File: config.mk
export PLATFORM = asap7
export DESIGN_NAME = fsm_trace_monitor_flat
export DESIGN_NICKNAME = d
export VERILOG_FILES = /design/src/rtl/fsm_trace_monitor_pkg.sv /design/src/rtl/fsm_trace_monitor_if.sv /design/src/rtl/fsm_trace_monitor_sat_counter.sv /design/src/rtl/fsm_trace_monitor.sv /design/src/flat_wrapper.sv
export SDC_FILE = /design/constraint.sdc
export NUM_CORES = 1
export LEC_CHECK = 0
export BUFFER_PORTS_ARGS = -buffer_cell BUFx4_ASAP7_75t_R
export CAP_MARGIN = 20
export CELL_PAD_IN_SITES_DETAIL_PLACEMENT = 1
export CELL_PAD_IN_SITES_GLOBAL_PLACEMENT = 2
export CORE_MARGIN = 2
export CORE_UTILIZATION = 36
export CORNER = WC
export CTS_CLUSTER_DIAMETER = 8
export DETAILED_ROUTE_END_ITERATION = 6
export GPL_TIMING_DRIVEN = 0
export PLACE_DENSITY = 0.91
export SYNTH_ARGS = -nofsm -noshare
export SYNTH_HDL_FRONTEND = slang
export SYNTH_SLANG_ARGS = --single-unit
export TNS_END_PERCENT = 1
File: constraint.sdc
# times in ps, capacitances in fF
create_clock -name clk -period 580 [get_ports clk]
set_clock_uncertainty 15 [all_clocks]
set_input_delay 0 -clock clk [delete_from_list [all_inputs] [get_ports clk]]
set_output_delay 0 -clock clk [all_outputs]
set_load 0.5 [all_outputs]
File: src/rtl/fsm_trace_monitor_pkg.sv
// Shared definitions for the five-state sequence FSM and its trace monitor.
// Holds the legal state codes, the error code values, the phase encoding
// of the monitor, and the successor function nxt(), the single definition
// of the FSM's legal behaviour.
package fsm_trace_monitor_pkg;

    localparam logic [2:0] S2 = 3'd2;
    localparam logic [2:0] S4 = 3'd4;
    localparam logic [2:0] S5 = 3'd5;
    localparam logic [2:0] S6 = 3'd6;
    localparam logic [2:0] S7 = 3'd7;

    localparam logic [1:0] ERR_NONE      = 2'b00;
    localparam logic [1:0] ERR_ILLEGAL   = 2'b01;
    localparam logic [1:0] ERR_WRONG     = 2'b10;
    localparam logic [1:0] ERR_BAD_RESET = 2'b11;

    typedef enum logic [1:0] {
        PhaseIdle = 2'd0,
        PhaseRun  = 2'd1
    } phase_e;

    // Legal successor of state p when the FSM samples input a.
    // Codes outside the five legal states hold their value.
    function automatic logic [2:0] nxt(input logic [2:0] p, input logic a);
        logic [2:0] r;
        r = p;
        case (p)
            S2:      r = S4;
            S4:      r = a ? S7 : S6;
            S5:      r = a ? S4 : S2;
            S6:      r = S5;
            S7:      r = S6;
            default: r = p;
        endcase
        return r;
    endfunction

    function automatic logic is_illegal(input logic [2:0] p);
        return (p == 3'd0) || (p == 3'd1) || (p == 3'd3);
    endfunction

endpackage

File: src/rtl/fsm_trace_monitor_if.sv
// Bundle between the observed FSM and the trace monitor.
//   a, s        : FSM input and state output (driven by the FSM side)
//   err*        : sticky error flag and the capture of the first error
//   trans_cnt   : saturating count of checked transitions
//   hit_cnt     : saturating count of entries into the watched state
// Modports: master = FSM/observer side, slave = monitor side.
interface fsm_trace_monitor_if #(
    parameter int unsigned CNT_W = 8
);
    logic             a;
    logic [2:0]       s;
    logic             err;
    logic [1:0]       err_code;
    logic [2:0]       err_got;
    logic [2:0]       err_exp;
    logic [CNT_W-1:0] trans_cnt;
    logic [CNT_W-1:0] hit_cnt;

    modport master (
        output a, s,
        input  err, err_code, err_got, err_exp, trans_cnt, hit_cnt
    );

    modport slave (
        input  a, s,
        output err, err_code, err_got, err_exp, trans_cnt, hit_cnt
    );
endinterface

File: src/rtl/fsm_trace_monitor_sat_counter.sv
// Saturating up-counter.
//   clk   : clock
//   reset : synchronous active-high clear
//   inc   : increment request; ignored once the counter reaches all ones
//   q     : current count
module sat_counter #(
    parameter int unsigned W = 8
) (
    input  logic         clk,
    input  logic         reset,
    input  logic         inc,
    output logic [W-1:0] q
);
    always_ff @(posedge clk) begin
        if (reset) begin
            q <= '0;
        end else if (inc && (q != {W{1'b1}})) begin
            q <= q + 1'b1;
        end
    end
endmodule

File: src/rtl/fsm_trace_monitor.sv
// Trace monitor for the five-state sequence FSM (states 2, 4, 5, 6, 7).
// Watches the FSM input a and state output s every clock, recomputes the
// legal successor and latches the first illegal code, wrong transition or
// bad post-reset state. Also counts checked transitions and entries into
// state WATCH, both saturating.
//   clk   : clock, rising edge
//   reset : synchronous active-high reset, overrides every check
//   bus   : slave modport carrying a, s in and err/err_code/err_got/
//           err_exp/trans_cnt/hit_cnt out
module fsm_trace_monitor
    import fsm_trace_monitor_pkg::*;
#(
    parameter int unsigned CNT_W = 8,
    parameter logic [2:0]  WATCH = 3'd7
) (
    input  logic                clk,
    input  logic                reset,
    fsm_trace_monitor_if.slave  bus
);
    phase_e     phase_q, phase_d;
    logic [2:0] prev_s_q;
    logic       prev_a_q;

    logic       err_q, err_d;
    logic [1:0] code_q, code_d;
    logic [2:0] got_q, got_d;
    logic [2:0] exp_q, exp_d;

    logic       chk_fail;
    logic [1:0] chk_code;
    logic [2:0] chk_exp;
    logic [2:0] succ;
    logic       trans_inc;
    logic       hit_inc;

    assign succ = nxt(prev_s_q, prev_a_q);

    always_comb begin
        phase_d   = phase_q;
        chk_fail  = 1'b0;
        chk_code  = ERR_NONE;
        chk_exp   = 3'd0;
        trans_inc = 1'b0;

        case (phase_q)
            PhaseIdle: begin
                // First sample after reset must be S2; illegal codes here
                // are reported as a bad reset state, not as illegal.
                if (bus.s != S2) begin
                    chk_fail = 1'b1;
                    chk_code = ERR_BAD_RESET;
                    chk_exp  = S2;
                end
                phase_d = PhaseRun;
            end
            PhaseRun: begin
                trans_inc = 1'b1;
                if (is_illegal(bus.s)) begin
                    chk_fail = 1'b1;
                    chk_code = ERR_ILLEGAL;
                    chk_exp  = 3'd0;
                end else if (bus.s != succ) begin
                    chk_fail = 1'b1;
                    chk_code = ERR_WRONG;
                    chk_exp  = succ;
                end
            end
            default: phase_d = PhaseIdle;
        endcase

        // Entry into WATCH, not dwell: prev_s is meaningless in idle.
        hit_inc = (bus.s == WATCH) && ((phase_q == PhaseIdle) || (prev_s_q != WATCH));
    end

    // Only the first error is captured; later ones leave the latch alone.
    always_comb begin
        err_d  = err_q;
        code_d = code_q;
        got_d  = got_q;
        exp_d  = exp_q;
        if (chk_fail && !err_q) begin
            err_d  = 1'b1;
            code_d = chk_code;
            got_d  = bus.s;
            exp_d  = chk_exp;
        end
    end

    always_ff @(posedge clk) begin
        if (reset) begin
            phase_q  <= PhaseIdle;
            prev_s_q <= 3'd0;
            prev_a_q <= 1'b0;
            err_q    <= 1'b0;
            code_q   <= ERR_NONE;
            got_q    <= 3'd0;
            exp_q    <= 3'd0;
        end else begin
            phase_q  <= phase_d;
            prev_s_q <= bus.s;
            prev_a_q <= bus.a;
            err_q    <= err_d;
            code_q   <= code_d;
            got_q    <= got_d;
            exp_q    <= exp_d;
        end
    end

    assign bus.err      = err_q;
    assign bus.err_code = code_q;
    assign bus.err_got  = got_q;
    assign bus.err_exp  = exp_q;

    sat_counter #(.W(CNT_W)) u_trans_cnt (
        .clk   (clk),
        .reset (reset),
        .inc   (trans_inc),
        .q     (bus.trans_cnt)
    );

    sat_counter #(.W(CNT_W)) u_hit_cnt (
        .clk   (clk),
        .reset (reset),
        .inc   (hit_inc),
        .q     (bus.hit_cnt)
    );
endmodule

File: src/flat_wrapper.sv
// flat-port wrapper written by rule: the top's interface ports become plain ports
module fsm_trace_monitor_flat import fsm_trace_monitor_pkg::*;
#(
    parameter int unsigned CNT_W = 8,
    parameter logic [2:0]  WATCH = 3'd7
)
  (clk, reset, bus_a, bus_s, bus_err, bus_err_code, bus_err_got, bus_err_exp, bus_trans_cnt, bus_hit_cnt);
  fsm_trace_monitor_if #(.CNT_W(CNT_W)) bus_i ();
  input  logic clk;
  input  logic reset;
  input wire logic [$bits(bus_i.a)-1:0] bus_a;
  input wire logic [$bits(bus_i.s)-1:0] bus_s;
  output wire logic [$bits(bus_i.err)-1:0] bus_err;
  output wire logic [$bits(bus_i.err_code)-1:0] bus_err_code;
  output wire logic [$bits(bus_i.err_got)-1:0] bus_err_got;
  output wire logic [$bits(bus_i.err_exp)-1:0] bus_err_exp;
  output wire logic [$bits(bus_i.trans_cnt)-1:0] bus_trans_cnt;
  output wire logic [$bits(bus_i.hit_cnt)-1:0] bus_hit_cnt;
  assign bus_i.a = bus_a;
  assign bus_i.s = bus_s;
  assign bus_err = bus_i.err;
  assign bus_err_code = bus_i.err_code;
  assign bus_err_got = bus_i.err_got;
  assign bus_err_exp = bus_i.err_exp;
  assign bus_trans_cnt = bus_i.trans_cnt;
  assign bus_hit_cnt = bus_i.hit_cnt;
  fsm_trace_monitor #(.CNT_W(CNT_W), .WATCH(WATCH)) u_core (.clk(clk), .reset(reset), .bus(bus_i));
endmodule
# After elaboration in Yosys (flattened, before gate mapping)
# Index checks and enable logic that the tools add are counted.
# word_totals
regBits,31
output_inout_bits,25
inputBits,6
elab_cells,52
# classes
n_eq_ne,14
mux,17
addsub,2
reduce_logical,10
# ops
operator,n
"adder 8 x 1 -> 8 bit, second input constant",2
"!= test 8 bit, second input constant",2
"== test 3 bit, second input constant",5
one-hot mux 3 bit (5 select lines),1
two-way mux 3 bit,3
two-way mux 2 bit,4
one-hot mux 2 bit (2 select lines),2
"== test 3 x 2 -> 1 bit, second input constant",2
one-hot mux 3 bit (2 select lines),1
two-way mux 1 bit,5
logical AND 1 bit,4
"== test 3 x 1 -> 1 bit, second input constant",1
logical NOT 3 bit,1
logical OR 1 bit,3
"!= test 3 x 2 -> 1 bit, second input constant",1
!= test 3 bit,1
"!= test 3 bit, second input constant",1
"== test 2 x 1 -> 1 bit, second input constant",1
logical NOT 2 bit,1
one-hot mux 1 bit (2 select lines),1
logical NOT 1 bit,1

# Logic depth before layout (Yosys ltp)
# Gate-level depths: netlist of the first run.
# depth
word_depth,7
ltp_mapped,9
depth_no_buf,6

# Cells and area by module
# A second synthesis of the first run with hierarchy kept.
# hier_totals
hier_cells,192
hier_area_um2,23.765
# by_module_without_submodules
module,cells_per_inst,instances,area_per_inst_um2,seq_area_each_um2
fsm_trace_monitor,96,1,11.985,4.082
sat_counter,48,2,5.890,2.333

# Least setup slack after synthesis of the first run
# Ideal clock, no wire load.
# synth_path
kind,reg-to-reg
startpoint,reg u_core.prev_s_q[0]
endpoint,"reg u_core.exp_q[2], in the netlist u_core.bus.err_exp[2]"
synth_period_minus_slack_ps,459.5
path_slack_ps,120.5
path_stages_with_launch,10
n_path_buf,3
setup_ps,8.2
t_arrival_ps,436.3
t_required_ps,556.8
cell_sequence,DFFHQNx1 > BUFx6f > OR2x2 > OA31x2 > XNOR2x1 > OA211x2 > BUFx6f > AO21x2 > AO32x1 > BUFx3
# synth_via
elab_chain_cells,7
# synth_lines
item,line,source
from (decl),fsm_trace_monitor.sv:21,logic [2:0] prev_s_q;
from (signal assigned),fsm_trace_monitor.sv:100,prev_s_q <= bus.s;
== test 3 bit / == test 3 x 2 -> 1 bit (equally long branches),fsm_trace_monitor_pkg.sv:28,case (p)
one-hot mux 3 bit (5 select lines) *,fsm_trace_monitor_pkg.sv:28,
!= test 3 bit,fsm_trace_monitor.sv:62,end else if (bus.s != succ) begin
two-way mux 1 bit,fsm_trace_monitor.sv:62,
two-way mux 1 bit,fsm_trace_monitor.sv:58,if (is_illegal(bus.s)) begin
one-hot mux 1 bit (2 select lines),fsm_trace_monitor.sv:45,case (phase_q)
logical AND 1 bit,fsm_trace_monitor.sv:81,if (chk_fail && !err_q) begin
to (signal assigned),fsm_trace_monitor.sv:105,exp_q <= exp_d;
to (decl),fsm_trace_monitor.sv:27,"logic [2:0] exp_q, exp_d;"
# Every way passes the cells marked *; elsewhere a longest branch is shown, timed or not.
# A chain may end at the register's enable or synchronous reset.

# Final worst setup path of the first run
# layout_path
startpoint,reg u_core.prev_s_q[2]
endpoint,"reg u_core.exp_q[0], in the netlist u_core.bus.err_exp[0]"
# The elaborated chain is that of the path after synthesis.

==> metrics.csv, run 1 <==
metric,value,unit
async set or reset register ratio after synthesis,0,
status,finished clean,
drt drc,0,
switching pwr,26.7,uW
RD Place Congestion,0.519,
critical-path cell list,"BUFx6f, AOI21x1, AND3x1, OR5x1, OA211x2, BUFx6f, AO21x2, AO32x1, BUFx3",
maximum vdd drop,1030,uV
# port buffers,28,
R2R depth,9,
syn avg cell area,0.128,um2
critical path class,reg -> reg,
total routed wirelength,459,um
Setup crit start,u_core.prev_s_q[2],
utilization after layout,0.475,
crit path DAT,541,ps
"CP delay by family, top",compound AO/OA/AOI/OAI gates,
vias in the first global route,1638,
setup repair after global routing missed its margin,false,
Clock power frac,0.338,
clock buffer count from CTS,5,
Routed Antenna Nets,0,
"Setup violations, final",0,
largest net degree at the start of global routing,11,
"Area growth, synth to finish",27.7,%
CP Capture Point,u_core.bus.err_exp[0],
GRT Util Overall,0.0404,
fin crit share,0.831,
sequential share of the synthesized area,0.378,
Final WS setup,97.9,ps
"Top FF cell, synth",DFFHQNx1,
WP buf/inv,3,
grt ovf,0,
Post-Place Setup Slack,106,ps
CP max FO,9,
delay of the slowest critical-path stage,88,ps
leak pwr,0.410,uW
"most used cell, CP",BUFx6f,
synth unique cells,30,
M3 wire len,210,um
Max-Cap Viols,0,
Hold WS,5.38,ps
Die ar.,144,um2
syn nets,187,
detailed-route via count,1650,
diode count,0,
first-iteration detailed-routing DRC count,51,
RR Endpoint,u_core.bus.err_exp[0],
Final Power,107,uW
R2R setup slack,98,ps
H-Tree Depth,2,
DP HPWL,351,um
die width,12.0,um
M2 wire length,203,um
Power Density,3600,nW/um2
M4 wire len,32,um
# IOs,31,
Critical Path Stages,9,
worst r2r src,u_core.prev_s_q[2],
Max clock buf depth,2,
"flops & latches, synth",30,
Net Sw Frac,0.251,
Internal Power,79.4,uW
Comb power frac,0.181,
initial core utilization,0.372,
setup bufs post-CTS,0,
CTS tree,done,
CP Data Required Time,639,ps
Die Ht,12.0,um
clk slew on worst S/H paths,48,ps
Root Buffer,BUFx2,
DR pass1 iterations,3,
Clock Latency Late Sink,77,ps
Core Region,62.2,um2
slew margin rel.,0.620,
Via-to-Cell Ratio,5.71,
max-slew violations,0,
Fin. Hold Viols,0,
minimum clock period,482,ps
fmax,2070,MHz
Worst-Margin Slew,122,ps
Setup crit end kind,flip-flop,
Netlist Area Pre-Place,23.1,um2
clk sink count,30,
WL per Instance,1.59,um
first-pass GRT wire length,777,um
setup TNS,0,ps
Sequential Power Share,0.481,
Ys Warns,1,
# rows,29,
Post-Syn Instances,181,
CP startpoint kind,flip-flop,
Crit-path slowest cell,DFFHQNx1,
layout cell share with drive strength beyond 1,0.450,
Hold Path Class,in -> reg,
fin nets,236,
layer usage:
| metal | GRT usage | share of wire | vias to the layer above |
|---|---|---|---|
| M7 | 0 | 0 | - |
| M6 | 0 | 0 | 0 |
| M5 | 0.0127 | 0.031 | 0 |
| M4 | 0.0181 | 0.070 | 19 |
| M3 | 0.0757 | 0.46 | 61 |
| M2 | 0.0904 | 0.44 | 870 |
| M1 | - | - | 700 |
power groups by stage:
stage,combinational (uW),clock (uW),sequential (uW)
final,19.3,36.0,51.2
after global routing,20.5,38.3,51.4
after CTS,19.6,36.4,51.3
after detailed placement,18.3,0,53.3
after global placement,18.2,0,53.2
after floorplan,13.4,0,53.1
worst min-delay path by stage:
stage,start,end,slack [ps],cells past startpoint
after global routing,bus_s[1],u_core.prev_s_q[1],2,4
after detailed placement,bus_s[2],u_core.prev_s_q[2],26,2
after global placement,bus_s[2],u_core.prev_s_q[2],26,2
final,bus_s[1],u_core.prev_s_q[1],5,4
after floorplan,bus_a,u_core.prev_a_q,-5,1
after CTS,bus_s[1],u_core.prev_s_q[1],4,4
registers in the layout, indices dropped and copies added, names as in the netlist:
| name | count |
|---|---|
| u_core.u_trans_cnt.q | 8 |
| u_core.bus.err | 1 |
| u_core.bus.err_got | 3 |
| u_core.u_hit_cnt.q | 8 |
| u_core.bus.err_exp | 3 |
| u_core.phase_q | 1 |
| u_core.prev_s_q | 3 |
| u_core.prev_a_q | 1 |
| u_core.bus.err_code | 2 |
metrics by stage:
step / std cells / cell area, um2
finish: 289 / 29.6
CTS: 289 / 29.6
global route: 289 / 29.6
global placement: 267 / 27.7
detailed placement: 267 / 27.7
floorplan: 181 / 23.1
worst reg2reg max path, stage delays in order, from the launching register on:
cell and delay, ps:
DFFHQNx1 88, BUFx6f 36, AOI21x1 23, AND3x1 32, OR5x1 74, OA211x2 55
BUFx6f 34, AO21x2 47, AO32x1 49, BUFx3 27
final cells by class:
class	count	area [um2]
Fill cell	429	32.6
Multi-Input combinational cell	99	11.1
Sequential cell	30	8.75
Timing Repair Buffer	42	3.88
Buffer	18	1.75
Tap cell	58	1.69
Inverter	34	1.50
Clock buffer	7	0.773
Clock inverter	1	0.0729
repair_timing:
item,in CTS,in global routing
hold endpoints to repair,12,0
gates resized for setup,0,0
hold buffers,14,0
Yosys cell counts, drive strengths merged (3+ instances only):
cell type / n / share of area
OR5: 3 / 0.015
AO211: 3 / 0.030
OR3: 6 / 0.023
OR2: 4 / 0.015
OAI21: 4 / 0.020
DFFHQN: 30 / 0.38
XNOR2: 6 / 0.042
INV: 34 / 0.065
NOR2: 6 / 0.023
OA211: 11 / 0.055
AO21: 5 / 0.020
OR4: 6 / 0.026
AOI21: 4 / 0.020
BUF: 18 / 0.076
NAND2: 6 / 0.023
AND3: 11 / 0.042
AOI211: 3 / 0.023
AND2: 10 / 0.038
cells in the final DEF (no fill, tap or decap):
cell / n
BUFx4: 28
AOI211x1: 3
NAND2x1: 6
XNOR2x1: 1
AND4x1: 2
AO32x1: 2
AND2x2: 10
NOR3x1: 1
OR5x1: 3
AO21x1: 4
OR4x1: 6
AO221x1: 2
INVx3: 1
INVx2: 1
NOR2x1: 6
OR2x2: 4
BUFx3: 5
AO21x2: 1
AOI21x1: 4
AND3x1: 11
INVx1: 33
BUFx2: 27
OAI21x1: 4
BUFx10: 2
OA31x2: 1
DFFHQNx1: 30
AO211x2: 3
XNOR2x2: 5
AOI221x1: 1
OA211x2: 11
AND5x1: 2
BUFx6f: 5
OR3x1: 6
kinds of logic (layout without fill, tap and decap cells):
logic type / after synthesis / count (layout) / share of synthesized area
XOR/XNOR: 6 / 6 / 0.0422
AO/OA/AOI/OAI: 36 / 36 / 0.209
AND/OR/NAND/NOR: 57 / 57 / 0.230
buffers and inverters: 52 / 102 / 0.141
flip-flops: 30 / 30 / 0.378
(Power assumes the default switching activity.)
==> run 2, diff against run 1 <==
CORE_UTILIZATION = 32   (was 36)
PLACE_DENSITY = 0.87   (was 0.91)
clock period = 400 ps   (was 580 ps; I/O delays follow)
==> metrics.csv, run 2 (same netlist as run 1, synthesis figures left out) <==
metric,value,unit,change
Die ar.,156,um2,was 144 um2
global routing M2 resource utilization,0.0802,,was 0.0904
Setup crit end kind,flip-flop,,unchanged
total routed wirelength,485,um,was 459 um
switching pwr,39.2,uW,was 26.7 uW
cell count after placement,269,,was 267
Top Registers,"u_core.u_hit_cnt.q: 8 flops, u_core.u_trans_cnt.q: 8 flops",,unchanged
leak pwr,0.417,uW,was 0.410 uW
Internal Power,129,uW,was 79.4 uW
Power Density,5580,nW/um2,was 3600 nW/um2
largest net degree at the start of global routing,11,,unchanged
Comb power frac,0.164,,was 0.181
Worst Hold Launch,bus_s[1],,unchanged
Root Buffer,BUFx2,,unchanged
Final WS setup,-45.9,ps,was 97.9 ps
Post-Place Setup Slack,-70.1,ps,was 106 ps
RD Place Congestion,0.532,,was 0.519
Clock power frac,0.395,,was 0.338
H-Tree Depth,2,,unchanged
Clock Latency Late Sink,77,ps,about the same
Core Region,68.2,um2,was 62.2 um2
fmax,2240,MHz,was 2070 MHz
Final Power,168,uW,was 107 uW
Routed Antenna Nets,0,,unchanged
slew margin rel.,0.610,,was 0.620
layout cell share with drive strength beyond 1,0.472,,was 0.450
clk sink count,30,,unchanged
CP max FO,8,,was 9
fin nets,238,,was 236
hold depth,4,,unchanged
clock buffer count from CTS,5,,unchanged
GRT Util Overall,0.0392,,was 0.0404
critical path class,reg -> reg,,unchanged
crit path DAT,505,ps,was 541 ps
DP HPWL,361,um,was 351 um
fin crit share,1.11,,was 0.831
non-filler cells in the finished layout,293,,was 289
Fin. Hold Viols,0,,unchanged
Net Sw Frac,0.233,,was 0.251
minimum clock period,446,ps,was 482 ps
first-pass GRT wire length,778,um,was 777 um
Reg area,8.75,um2,unchanged
"Area growth, synth to finish",30.3,%,was 27.7%
Via-to-Cell Ratio,5.74,,was 5.71
initial core utilization,0.339,,was 0.372
Sequential Power Share,0.442,,was 0.481
die width,12.5,um,was 12.0 um
failing checks,negative setup slack,,
grt ovf,0,,unchanged
setup repair after global routing missed its margin,true,,was false
utilization after layout,0.442,,was 0.475
drt drc,0,,unchanged
CTS tree,done,,unchanged
clk slew on worst S/H paths,48,ps,about the same
# IOs,31,,unchanged
detailed-route via count,1683,,"was 1,650"
fill cell count,458,,was 429
Die Ht,12.5,um,was 12.0 um
maximum vdd drop,2010,uV,was 1030 uV
diode count,0,,unchanged
max-slew violations,0,,unchanged
Max-Cap Viols,0,,unchanged
DR pass1 iterations,2,,was 3
R2R setup slack,-46,ps,was 98 ps
"Setup violations, final",16,,was 0
worst r2r src,u_core.prev_s_q[2],,unchanged
WHS Endpoint,u_core.prev_s_q[1],,unchanged
CP startpoint kind,flip-flop,,unchanged
first-iteration detailed-routing DRC count,39,,was 51
R2R depth,7,,was 9
Hold Path Class,in -> reg,,unchanged
WL per Instance,1.66,um,was 1.59 um
M3 Use GR,0.0774,,was 0.0757
most frequent cells in the layout,"BUFx2 (32), INVx1 (31), DFFHQNx1 (30), BUFx4 (28)",,"was INVx1 (33), DFFHQNx1 (30), BUFx4 (28), BUFx2 (27)"
M4 usage,0.0213,,was 0.0181
"commonest non-fill, non-tap cell in the layout",BUFx2,,was INVx1
# port buffers,28,,unchanged
Worst-Margin Slew,125,ps,was 122 ps
Max clock buf depth,2,,unchanged
gr busiest metal,M2,,unchanged
status,"complete, but fails checks",,was finished clean
CP Data Required Time,459,ps,was 639 ps
RR Endpoint,u_core.bus.err_exp[2],,was u_core.bus.err_exp[0]
Multi-input gate area,11.3,um2,was 11.1 um2
# rows,30,,was 29
vias in the first global route,1653,,"was 1,638"
run 2: worst max-delay path by stage:
stage / start / to / slack (ps) / cells after the start
after detailed placement: u_core.prev_s_q[1] / u_core.bus.err_exp[0] / -70 / 9
after global placement: u_core.prev_s_q[2] / u_core.bus.err_exp[0] / -68 / 9
after global routing: u_core.prev_s_q[1] / u_core.bus.err_exp[2] / -56 / 7
final: u_core.prev_s_q[2] / u_core.bus.err_exp[2] / -46 / 7
after floorplan: u_core.prev_s_q[1] / u_core.bus.err_exp[0] / -55 / 9
after CTS: u_core.prev_s_q[0] / u_core.bus.err_exp[2] / -45 / 7
run 2: routing by layer:
layer / share of wire / wire length, um / vias up
M2: 0.40 / 192 / 896
M3: 0.49 / 236 / 62
M5: 0.025 / 12 / 0
M1: - / - / 704
M4: 0.089 / 43 / 21
M7: 0 / 0 / -
M6: 0 / 0 / 0
run 2: what timing repair did:
item	4_1_cts	5_1_grt
pin swaps	18	9
resized for setup	8	1
setup buffers	8	0
endpoints found under the setup margin	16	17
hold endpoints to repair	14	0
hold buffers	15	0
run 2: metrics by stage:
stage	hold WS (ps)	TNS [ps]	instance area [um2]
after floorplan	-5.37	-465	23.1
after global placement	26.9	-658	27.7
after detailed placement	26.6	-693	27.7
after CTS	4.96	-517	30.1
after global routing	3.09	-681	30.2
final	6.24	-491	30.2
run 2: area by class of cell:
| class | count | area share |
|---|---|---|
| Timing Repair Buffer | 51 | 0.153 |
| Sequential cell | 30 | 0.290 |
| Tap cell | 60 | 0.0580 |
| Buffer | 11 | 0.0368 |
| Multi-Input combinational cell | 99 | 0.373 |
| Inverter | 34 | 0.0513 |
| Clock buffer | 8 | 0.0372 |
run 2: worst max-delay path, stage by stage, from the launching register on:
cell	delay (ps)
DFFHQNx1	88
BUFx6f	34
INVx2	12
AND5x1	35
OR5x1	73
OA211x2	75
AO21x2	58
AO32x1	51
run 2: power groups by stage:
stage / combinational (uW) / sequential, uW / clock (uW)
after floorplan: 19.4 / 77.0 / 0
after global placement: 26.3 / 77.1 / 0
after detailed placement: 26.5 / 77.2 / 0
after CTS: 27.8 / 74.3 / 67.0
after global routing: 29.1 / 74.4 / 69.3
final: 27.5 / 74.3 / 66.4
==> run 3, diff against run 2 <==
ABC_AREA = 1   (was not set)
CORE_UTILIZATION = 35   (was 32)
PLACE_DENSITY = 0.91   (was 0.87)
clock period = 485 ps   (was 400 ps; I/O delays follow)
==> metrics.csv, run 3 <==
metric,value,unit,change
status,finished clean,,"was complete, but fails checks"
syn nets,191,,was 187
"commonest non-fill, non-tap cell in the layout",INVx1,,was BUFx2
"Top FF cell, synth",DFFHQNx1,,unchanged
cell count after placement,272,,was 269
vias in the first global route,1591,,"was 1,653"
largest net degree at the start of global routing,11,,unchanged
Worst-Margin Slew,136,ps,was 125 ps
RD Place Congestion,0.519,,was 0.532
Post-Syn Instances,185,,was 181
fill cell count,458,,unchanged
Max Used Layer,M5,,unchanged
drt drc,0,,unchanged
diode count,0,,unchanged
CP max FO,10,,was 8
delay of the slowest critical-path stage,113,ps,was 88 ps
# port buffers,29,,was 28
top-count cell post-synth,INVx1,,unchanged
Fin. Hold Viols,0,,unchanged
critical-path cell list,"INVx4, NAND2x2, OAI21x1, XOR2x2, NAND2x1, OAI21x1, AOI21x1, BUFx6f, AOI211x1, BUFx2",,"was BUFx6f, INVx2, AND5x1, OR5x1, OA211x2, AO21x2, AO32x1"
clk slew on worst S/H paths,42,ps,was 48 ps
layout cell share with drive strength beyond 1,0.386,,was 0.472
clk sink count,30,,unchanged
Die Ht,12.1,um,was 12.5 um
leak pwr,0.382,uW,was 0.417 uW
Max-Cap Viols,0,,unchanged
critical path class,reg -> reg,,unchanged
initial core utilization,0.365,,was 0.339
die width,12.1,um,was 12.5 um
Setup crit start,u_core.prev_s_q[0],,was u_core.prev_s_q[2]
CTS tree,done,,unchanged
Post-Place Setup Slack,-6.47,ps,was -70.1 ps
Max clock buf depth,2,,unchanged
first-pass GRT wire length,725,um,was 778 um
sequential share of the synthesized area,0.383,,was 0.378
Reg area,8.75,um2,unchanged
maximum vdd drop,1020,uV,was 2010 uV
Worst Hold Launch,reset,,was bus_s[1]
detailed-route via count,1557,,"was 1,683"
"CP delay by family, top",compound AO/OA/AOI/OAI gates,,unchanged
worst r2r src,u_core.prev_s_q[0],,was u_core.prev_s_q[2]
Netlist Area Pre-Place,22.8,um2,was 23.1 um2
Final Power,117,uW,was 168 uW
# rows,29,,was 30
total routed wirelength,432,um,was 485 um
Ys Warns,1,,unchanged
"most used cell, CP",OAI21x1,,
Power Density,4050,nW/um2,was 5580 nW/um2
"flops & latches, synth",30,,unchanged
setup repair after global routing missed its margin,true,,unchanged
M2 wire length,174,um,was 192 um
Setup crit end kind,flip-flop,,unchanged
syn avg cell area,0.123,um2,was 0.128 um2
Final WS setup,13.0,ps,was -45.9 ps
fin crit share,0.973,,was 1.11
GRT Util Overall,0.0378,,was 0.0392
Synth top cells by count,"INVx1 (31), DFFHQNx1 (30), NOR2x1 (23), NAND2x1 (17), AOI21x1 (10)",,"was INVx1 (33), DFFHQNx1 (30), AND3x1 (11), OA211x2 (11), AND2x2 (10)"
Multi-input gate area,11.8,um2,was 11.3 um2
M3 wire len,197,um,was 236 um
CP Data Required Time,523,ps,was 459 ps
Die ar.,146,um2,was 156 um2
Crit-path slowest cell,DFFHQNx1,,unchanged
minimum clock period,472,ps,was 446 ps
fmax,2120,MHz,was 2240 MHz
synth top area cells,"DFFHQNx1 (38%), NOR2x1 (8.8%), NAND2x1 (6.5%), INVx1 (5.9%), AOI21x1 (5.1%)",,"was DFFHQNx1 (38%), INVx1 (6.2%), OA211x2 (5.5%), AND3x1 (4.2%), AND2x2 (3.8%)"
setup TNS,0,ps,was -491 ps
Clock Latency Late Sink,72,ps,was 77 ps
"Setup violations, final",0,,was 16
non-filler cells in the finished layout,291,,was 293
DR pass1 iterations,2,,unchanged
WL per Instance,1.48,um,was 1.66 um
Root Buffer,BUFx2,,unchanged
synth unique cells,25,,was 30
"area leader, netlist",DFFHQNx1,,unchanged
most frequent cells in the layout,"INVx1 (31), BUFx4 (30), DFFHQNx1 (30), NOR2x1 (22), BUFx2 (19)",,"was BUFx2 (32), INVx1 (31), DFFHQNx1 (30), BUFx4 (28)"
"Area growth, synth to finish",27.0,%,was 30.3%
final instance area,29.0,um2,was 30.2 um2
Routed Antenna Nets,0,,unchanged
area post-placement,27.5,um2,was 27.7 um2
Top Registers,"u_core.u_hit_cnt.q: 8 flops, u_core.u_trans_cnt.q: 8 flops",,unchanged
max-slew violations,0,,unchanged
fin nets,240,,was 238
WP buf/inv,3,,was 2
top-area cell type share of the netlist area,0.383,,was 0.378
Via-to-Cell Ratio,5.35,,was 5.74
grt ovf,0,,unchanged
slew margin rel.,0.576,,was 0.610
DP HPWL,346,um,was 361 um
Hold Path Class,in -> reg,,unchanged
crit path DAT,510,ps,was 505 ps
CP startpoint kind,flip-flop,,unchanged
first-iteration detailed-routing DRC count,18,,was 39
H-Tree Depth,2,,unchanged
clock buffer count from CTS,5,,unchanged
# IOs,31,,unchanged
Core Region,62.6,um2,was 68.2 um2
async set or reset register ratio after synthesis,0,,unchanged
M4 wire len,49,um,was 43 um
[run 3: cell types whose count changed in the layout (fill, tap and decap cells not counted), moves of 5 or more]
cell,delta
AND3x1,-7
INVx2,+5
XNOR2x2,-5
NAND2x1,+13
OA21x2,+8
BUFx2,-13
XOR2x2,+7
NOR2x1,+16
OR4x1,-5
OA211x2,-11
AO21x1,+5
AOI21x1,+6
[run 3: worst min-delay path: cells and delay by family]
family,cells,cell delay (ps)
AO/OA/AOI/OAI,1,21
buffers and inverters,3,94
[run 3: area by class of cell]
cell class              instances  share of cell area
clock buffers                   6              0.0166
plain buffers                   4              0.0136
repair buffers                 42               0.135
multi-input cells             111               0.408
flip-flops and latches         30               0.302
inverters                      40              0.0664
well taps                      58              0.0584
[run 3: logic make-up (layout without fill, tap and decap cells)]
| family | after synthesis | count (layout) | synth area share |
|---|---|---|---|
| buffers and inverters | 44 | 92 | 0.102 |
| flip-flops | 30 | 30 | 0.383 |
| AO/OA/AOI/OAI | 41 | 41 | 0.207 |
| XOR/XNOR | 7 | 7 | 0.0492 |
| AND/OR/NAND/NOR | 63 | 63 | 0.259 |
[run 3: path summary, 6_finish.rpt]
path | to | slack [ps] | cells after the start
setup / recovery | u_core.bus.err_code[0] | 13 | 10
hold / removal | u_core.u_hit_cnt.q[7] | 3 | 4
hold reg to reg | u_core.u_hit_cnt.q[5] | 63 | 1
setup reg to reg | u_core.bus.err_code[0] | 13 | 10
[run 3: per-layer routing]
metal  global-route usage  up-vias
M6                      0        0
M3                 0.0735       59
M2                 0.0761      818
M4                 0.0247       15
M1                      -      665
M7                      0        -
M5                 0.0107        0
[run 3: power by group]
group          switching (uW)  internal [uW]  leakage (uW)
Sequential               1.61           60.9        0.0809
Clock                    17.9           11.2       0.00660
Combinational            13.1           12.3         0.295
Total                    32.6           84.3         0.382
[run 3: through the flow]
step / hold slack, ps / utilization
2_1_floorplan: -4.05 / -
3_3_place_gp: 29.6 / 0.439
3_5_place_dp: 30.4 / 0.439
4_1_cts: 2.74 / 0.461
5_1_grt: 3.60 / 0.463
6_report: 3.22 / 0.463
[run 3: what timing repair did]
| action | CTS | global route |
|---|---|---|
| setup buffers | 2 | 1 |
| gates resized for setup | 0 | 1 |
| cloned | 0 | 0 |
| endpoints found under the setup margin | 6 | 12 |
| hold buffers | 10 | 0 |
| hold endpoints to repair | 16 | 0 |
| pin swaps | 2 | 0 |
